**src/rtl/serial_flit_receiver_if.sv**
```systemverilog
// Serial flit link plus FIFO consumer port and status counters.
// The receiver sits on the slave side.
interface serial_flit_receiver_if #(
  parameter int FLIT_WIDTH = 8
);
  logic                  rx_data;
  logic                  rx_busy;
  logic [FLIT_WIDTH-1:0] flit_out;
  logic                  flit_valid;
  logic                  flit_ready;
  logic [15:0]           flit_count;
  logic [7:0]            misroute_count;
  logic                  overrun;

  modport master (
    output rx_data,
    output flit_ready,
    input  rx_busy,
    input  flit_out,
    input  flit_valid,
    input  flit_count,
    input  misroute_count,
    input  overrun
  );

  modport slave (
    input  rx_data,
    input  flit_ready,
    output rx_busy,
    output flit_out,
    output flit_valid,
    output flit_count,
    output misroute_count,
    output overrun
  );
endinterface

```
**src/rtl/serial_flit_receiver.sv**
```systemverilog
// Deserialises start-bit framed flits (LSB first) into a fall-through
// FIFO, with backpressure, destination check and traffic counters.
module serial_flit_receiver #(
  parameter int ID         = 0,
  parameter int FLIT_WIDTH = 8,
  parameter int DEST_BITS  = 4,
  parameter int DEPTH      = 4
) (
  input  logic                   clk,
  input  logic                   reset,
  serial_flit_receiver_if.slave  rx
);
  localparam int CW = (FLIT_WIDTH > 1) ? $clog2(FLIT_WIDTH) : 1;
  localparam int AW = $clog2(DEPTH);
  localparam logic [CW-1:0] LAST = CW'(FLIT_WIDTH - 1);
  localparam logic [DEST_BITS-1:0] MY_ID = DEST_BITS'(ID);

  typedef enum logic {
    IDLE,
    RECV
  } state_e;

  state_e                state_q, state_d;
  logic [CW-1:0]         cnt_q, cnt_d;
  logic [FLIT_WIDTH-1:0] sh_q, sh_d;
  logic [FLIT_WIDTH-1:0] wr_flit;
  logic [FLIT_WIDTH-1:0] mem_q [DEPTH];
  logic [AW-1:0]         rd_q, wr_q;
  logic [AW:0]           occ_q, occ_d;
  logic [15:0]           fcnt_q, fcnt_d;
  logic [7:0]            mis_q, mis_d;
  logic                  ovr_q, ovr_d;
  logic                  recv, busy, push, pop;

  always_comb begin
    recv    = (state_q == RECV);
    busy    = reset |
              (({1'b0, occ_q} + (AW+2)'(recv)) >= (AW+2)'(DEPTH));
    pop     = (occ_q != '0) && rx.flit_ready;
    wr_flit = sh_q;
    wr_flit[cnt_q] = rx.rx_data;
    push    = recv && (cnt_q == LAST);

    state_d = state_q;
    cnt_d   = cnt_q;
    sh_d    = sh_q;
    ovr_d   = ovr_q;
    unique case (state_q)
      IDLE: begin
        if (rx.rx_data) begin
          if (busy) begin
            ovr_d = 1'b1;
          end else begin
            state_d = RECV;
            cnt_d   = '0;
          end
        end
      end
      RECV: begin
        sh_d  = wr_flit;
        cnt_d = cnt_q + 1'b1;
        if (push) begin
          state_d = IDLE;
          cnt_d   = '0;
        end
      end
    endcase

    occ_d = occ_q;
    if (push && !pop) occ_d = occ_q + 1'b1;
    if (pop && !push) occ_d = occ_q - 1'b1;

    fcnt_d = fcnt_q;
    mis_d  = mis_q;
    if (push) begin
      fcnt_d = fcnt_q + 16'd1;
      // Misrouted flits are still stored; only counted.
      if (wr_flit[DEST_BITS-1:0] != MY_ID && mis_q != 8'hFF)
        mis_d = mis_q + 8'd1;
    end
  end

  always_ff @(posedge clk or posedge reset) begin
    if (reset) begin
      state_q <= IDLE;
      cnt_q   <= '0;
      sh_q    <= '0;
      rd_q    <= '0;
      wr_q    <= '0;
      occ_q   <= '0;
      fcnt_q  <= '0;
      mis_q   <= '0;
      ovr_q   <= 1'b0;
    end else begin
      state_q <= state_d;
      cnt_q   <= cnt_d;
      sh_q    <= sh_d;
      occ_q   <= occ_d;
      fcnt_q  <= fcnt_d;
      mis_q   <= mis_d;
      ovr_q   <= ovr_d;
      if (push) wr_q <= wr_q + 1'b1;
      if (pop)  rd_q <= rd_q + 1'b1;
    end
  end

  always_ff @(posedge clk) begin
    if (push) mem_q[wr_q] <= wr_flit;
  end

  assign rx.rx_busy        = busy;
  assign rx.flit_out       = mem_q[rd_q];
  assign rx.flit_valid     = (occ_q != '0);
  assign rx.flit_count     = fcnt_q;
  assign rx.misroute_count = mis_q;
  assign rx.overrun        = ovr_q;
endmodule

```
**src/flat_wrapper.sv**
```systemverilog
// flat-port wrapper written by rule: the top's interface ports become plain ports
module serial_flit_receiver_flat 
#(
  parameter int ID         = 0,
  parameter int FLIT_WIDTH = 8,
  parameter int DEST_BITS  = 4,
  parameter int DEPTH      = 4
)
  (clk, reset, rx_rx_data, rx_flit_ready, rx_rx_busy, rx_flit_out, rx_flit_valid, rx_flit_count, rx_misroute_count, rx_overrun);
  serial_flit_receiver_if #(.FLIT_WIDTH(FLIT_WIDTH)) rx_i ();
  input  logic clk;
  input  logic reset;
  input wire logic [$bits(rx_i.rx_data)-1:0] rx_rx_data;
  input wire logic [$bits(rx_i.flit_ready)-1:0] rx_flit_ready;
  output wire logic [$bits(rx_i.rx_busy)-1:0] rx_rx_busy;
  output wire logic [$bits(rx_i.flit_out)-1:0] rx_flit_out;
  output wire logic [$bits(rx_i.flit_valid)-1:0] rx_flit_valid;
  output wire logic [$bits(rx_i.flit_count)-1:0] rx_flit_count;
  output wire logic [$bits(rx_i.misroute_count)-1:0] rx_misroute_count;
  output wire logic [$bits(rx_i.overrun)-1:0] rx_overrun;
  assign rx_i.rx_data = rx_rx_data;
  assign rx_i.flit_ready = rx_flit_ready;
  assign rx_rx_busy = rx_i.rx_busy;
  assign rx_flit_out = rx_i.flit_out;
  assign rx_flit_valid = rx_i.flit_valid;
  assign rx_flit_count = rx_i.flit_count;
  assign rx_misroute_count = rx_i.misroute_count;
  assign rx_overrun = rx_i.overrun;
  serial_flit_receiver #(.ID(ID), .FLIT_WIDTH(FLIT_WIDTH), .DEST_BITS(DEST_BITS), .DEPTH(DEPTH)) u_core (.clk(clk), .reset(reset), .rx(rx_i));
endmodule
```
**config.mk**
```make
export PLATFORM = asap7
export DESIGN_NAME = serial_flit_receiver_flat
export DESIGN_NICKNAME = d
export VERILOG_FILES = /design/src/rtl/serial_flit_receiver_if.sv /design/src/rtl/serial_flit_receiver.sv /design/src/flat_wrapper.sv
export SDC_FILE = /design/constraint.sdc
export NUM_CORES = 1
export LEC_CHECK = 0
export BUFFER_PORTS_ARGS = -buffer_cell BUFx2_ASAP7_75t_R
export CORE_MARGIN = 1.2
export CORE_UTILIZATION = 66
export CORNER = BC
export CTS_BUF_LIST = BUFx4_ASAP7_75t_R
export CTS_CLUSTER_DIAMETER = 25
export DETAILED_ROUTE_END_ITERATION = 6
export GPL_TIMING_DRIVEN = 0
export HOLD_SLACK_MARGIN = 10.0
export PLACE_DENSITY = 0.95
export SLEW_MARGIN = 20
export SYNTH_ARGS = -nofsm -noshare
export SYNTH_HDL_FRONTEND = slang
export SYNTH_SLANG_ARGS = --single-unit
```
**constraint.sdc**
```tcl
# times in ps, capacitances in fF
create_clock -name clk -period 560 [get_ports clk]
set_input_delay 28 -clock clk [delete_from_list [all_inputs] [get_ports clk]]
set_output_delay 28 -clock clk [all_outputs]
set_load 3 [all_outputs]
```
==> impl_metrics.tcl <==
set metrics [dict create \
    status "finished, final reports clean" \
    drt_iter0_markers 41 \
    synth_top_area_share 0.3032 \
    cts_tree "done" \
    port_buffers 38 \
    global_route.overflow_total 0 \
    crit_required_ps 594 \
    viasPerCell 6.570 \
    min_period_over_period 0.5000 \
    dp.cells 537 \
    htree_levels 3 \
    drt-total-wl_um 913 \
    tightest_slew_ps 147.6 \
    io_pins 39 \
    synth_area_um2 55.01 \
    dp_hpwl_um 669 \
    cts-hold-fix-buffers 0 \
    syn_to_final_growth_pct 14.58 \
    vias 3633 \
    seq_area_frac_synth 0.4728 \
    fin_crit_ps 280.0 \
    hold_path_class "in2async" \
    layout-drive-gt1-share 0.3593 \
    numClockSinks 76 \
    die_height_um 11.53 \
    yosysWarnings 1 \
    post-route-worst-setup-slack_ps 280.0 \
    antenna_left 0 \
    powerDensity_nw_per_um2 16820 \
    antenna_cells 0 \
    cts_resized 0 \
    cp_max_fo 10 \
    die_area_um2 132.9 \
    fin_area_um2 63.03 \
    ys_types 28 \
    synthFlopType "DFFASRHQNx1" \
    drv_slew 0 \
    dp_slack_ps 285.2 \
    grt_max_degree 46 \
    end_kind "flop" \
    nets 486 \
    setup_viol 0 \
    drc_errors 0 \
    ir_drop_mv 4.731 \
    ys_seq_elements 76 \
    fin_tns_setup_ps 0 \
    slew_headroom 0.5388 \
    die_x_um 11.53 \
    arrival_ps 314 \
    final_cells 553 \
    rows 33 \
    rsz0062_at_grt "false" \
    maxCapViolCount 0 \
    yosysTopAreaCell "DFFASRHQNx1" \
    grt_pass1_wl_mm 1.532 \
    clockBufferDepth 2 \
    start_util 0.6805 \
    hold_viol 0 \
    crit_path_start_kind "flop" \
    clockRootBuffer "BUFx4" \
    first_global_vias 3429 \
    synthArstFlopShare 0.5789 \
    grt_usage 0.08665 \
    cts_setup_buffers 0 \
    clk_pin_slew_ps 18 \
    synthCells 390 \
    avgSynthCellArea_um2 0.1411 \
    crit_type "reg2reg" \
    core-area_um2 80.83 \
    wl_per_cell_um 1.651 \
    synth_most_common_cell "NAND2x1" \
    fmax_mhz 3571 \
    fin_skew_ps 2.999 \
    p_leak_nw 33.98 \
    worstSkewPairLatency_ps 47 \
    dpl_cell_area_um2 61.60 \
    firstDrtPassIters 4 \
    synth_area_leaders "DFFASRHQNx1 30%, DFFHQNx1 17%, NAND2x1 8.9%" \
    synth_commonest_cells "56 x NAND2x1, 46 x INVx1, 44 x DFFASRHQNx1, 42 x OA21x2, 32 x DFFHQNx1" \
    fin_util 0.7798 \
    finalWeightedCongestion 0.5922 \
    numCtsBuffers 9 \
]
[final timing paths]
check	slack (ps)	start	end	cells past startpoint
max in group asynchronous	517	reset	u_core.sh_q[7]	2
min	12	reset	u_core.rx.flit_count[5]	2
max reg2reg	280	u_core.recv	u_core.rx.flit_count[15]	8
max	280	u_core.recv	u_core.rx.flit_count[15]	8
min in group clk	13	rx_flit_ready	u_core.rd_q[1]	3
min reg2reg	37	u_core.rx.overrun	u_core.rx.overrun	1
[critical path, stage by stage, from the launching register on]
cell         delay, ps
DFFASRHQNx1         44
BUFx6f              20
OR4x1               24
BUFx3               19
OR4x1               38
OR5x1               46
OR4x1               36
OR3x1               28
XNOR2x1             10
[cell type report]
cell class,instances,area (um2)
Tie cell,44,1.925
Timing Repair Buffer,38,2.770
Fill cell,400,17.80
Multi-Input combinational cell,245,25.25
Buffer,22,1.691
Inverter,46,2.027
Clock inverter,6,0.4082
Clock buffer,10,1.021
Sequential cell,76,26.01
Tap cell,66,1.925
[per-stage QoR]
step	hold WS (ps)	power [mW]
2_1_floorplan	35.85	0.8573
3_3_place_gp	37.06	0.9332
3_5_place_dp	37.10	0.9437
4_1_cts	11.79	1.061
5_1_grt	11.37	1.095
6_report	11.63	1.060
[power by group]
group          leakage [nW]  internal (mW)  switching, mW  total [mW]
combinational          23.0          0.274          0.263       0.537
clock                  1.02         0.0474         0.0732       0.121
sequential             9.96          0.328         0.0737       0.402
total                  34.0          0.650          0.410        1.06
[registers in the layout, indices dropped and copies added (netlist names)]
register	count
u_core.mem_q	32
u_core.rx.flit_count	16
u_core.rx.misroute_count	8
u_core.sh_q	8
u_core.cnt_q	3
u_core.occ_q	3
u_core.rd_q	2
u_core.wr_q	2
u_core.recv	1
u_core.rx.overrun	1
[metal layers]
layer	share of wire	vias up	track usage	routed length (um)
M3	0.52	233	0.1774	471
M5	0.036	0	0.03377	33
M2	0.36	1961	0.1913	326
M6	0	0	0	0
M1	-	1401	-	-
M4	0.090	38	0.02142	82
M7	0	-	0	0
[cells in the final DEF (no fill, tap or decap)]
| master | synthesis | layout |
|---|---|---|
| AND2x2 | 10 | 10 |
| AND3x1 | 12 | 12 |
| AND4x1 | 3 | 3 |
| AO21x1 | 15 | 15 |
| AO33x2 | 1 | 1 |
| AOI211x1 | 1 | 1 |
| AOI21x1 | 3 | 3 |
| BUFx2 | 20 | 58 |
| BUFx3 | 1 | 1 |
| BUFx4 | 0 | 10 |
| BUFx6f | 1 | 1 |
| DFFASRHQNx1 | 44 | 44 |
| DFFHQNx1 | 32 | 32 |
| INVx1 | 46 | 46 |
| INVx2 | 0 | 3 |
| INVx3 | 0 | 2 |
| INVx5 | 0 | 1 |
| NAND2x1 | 56 | 56 |
| NAND3x1 | 1 | 1 |
| NOR2x1 | 9 | 9 |
| OA211x2 | 9 | 9 |
| OA21x2 | 42 | 42 |
| OAI21x1 | 20 | 20 |
| OAI22x1 | 2 | 2 |
| OR2x2 | 14 | 14 |
| OR3x1 | 15 | 15 |
| OR4x1 | 7 | 7 |
| OR5x1 | 1 | 1 |
| TIEHIx1 | 1 | 44 |
| XNOR2x1 | 1 | 1 |
| XNOR2x2 | 22 | 22 |
| XOR2x2 | 1 | 1 |
[kinds of logic after synthesis]
| logic type | share of synthesized area |
|---|---|
| xor+xnor | 0.07024 |
| simple gates | 0.2081 |
| compound gates | 0.1808 |
| buf+inv | 0.06732 |
| other cells | 0.0007951 |
| flops | 0.4728 |
No activity file was read; power rests on OpenSTA's default activity.
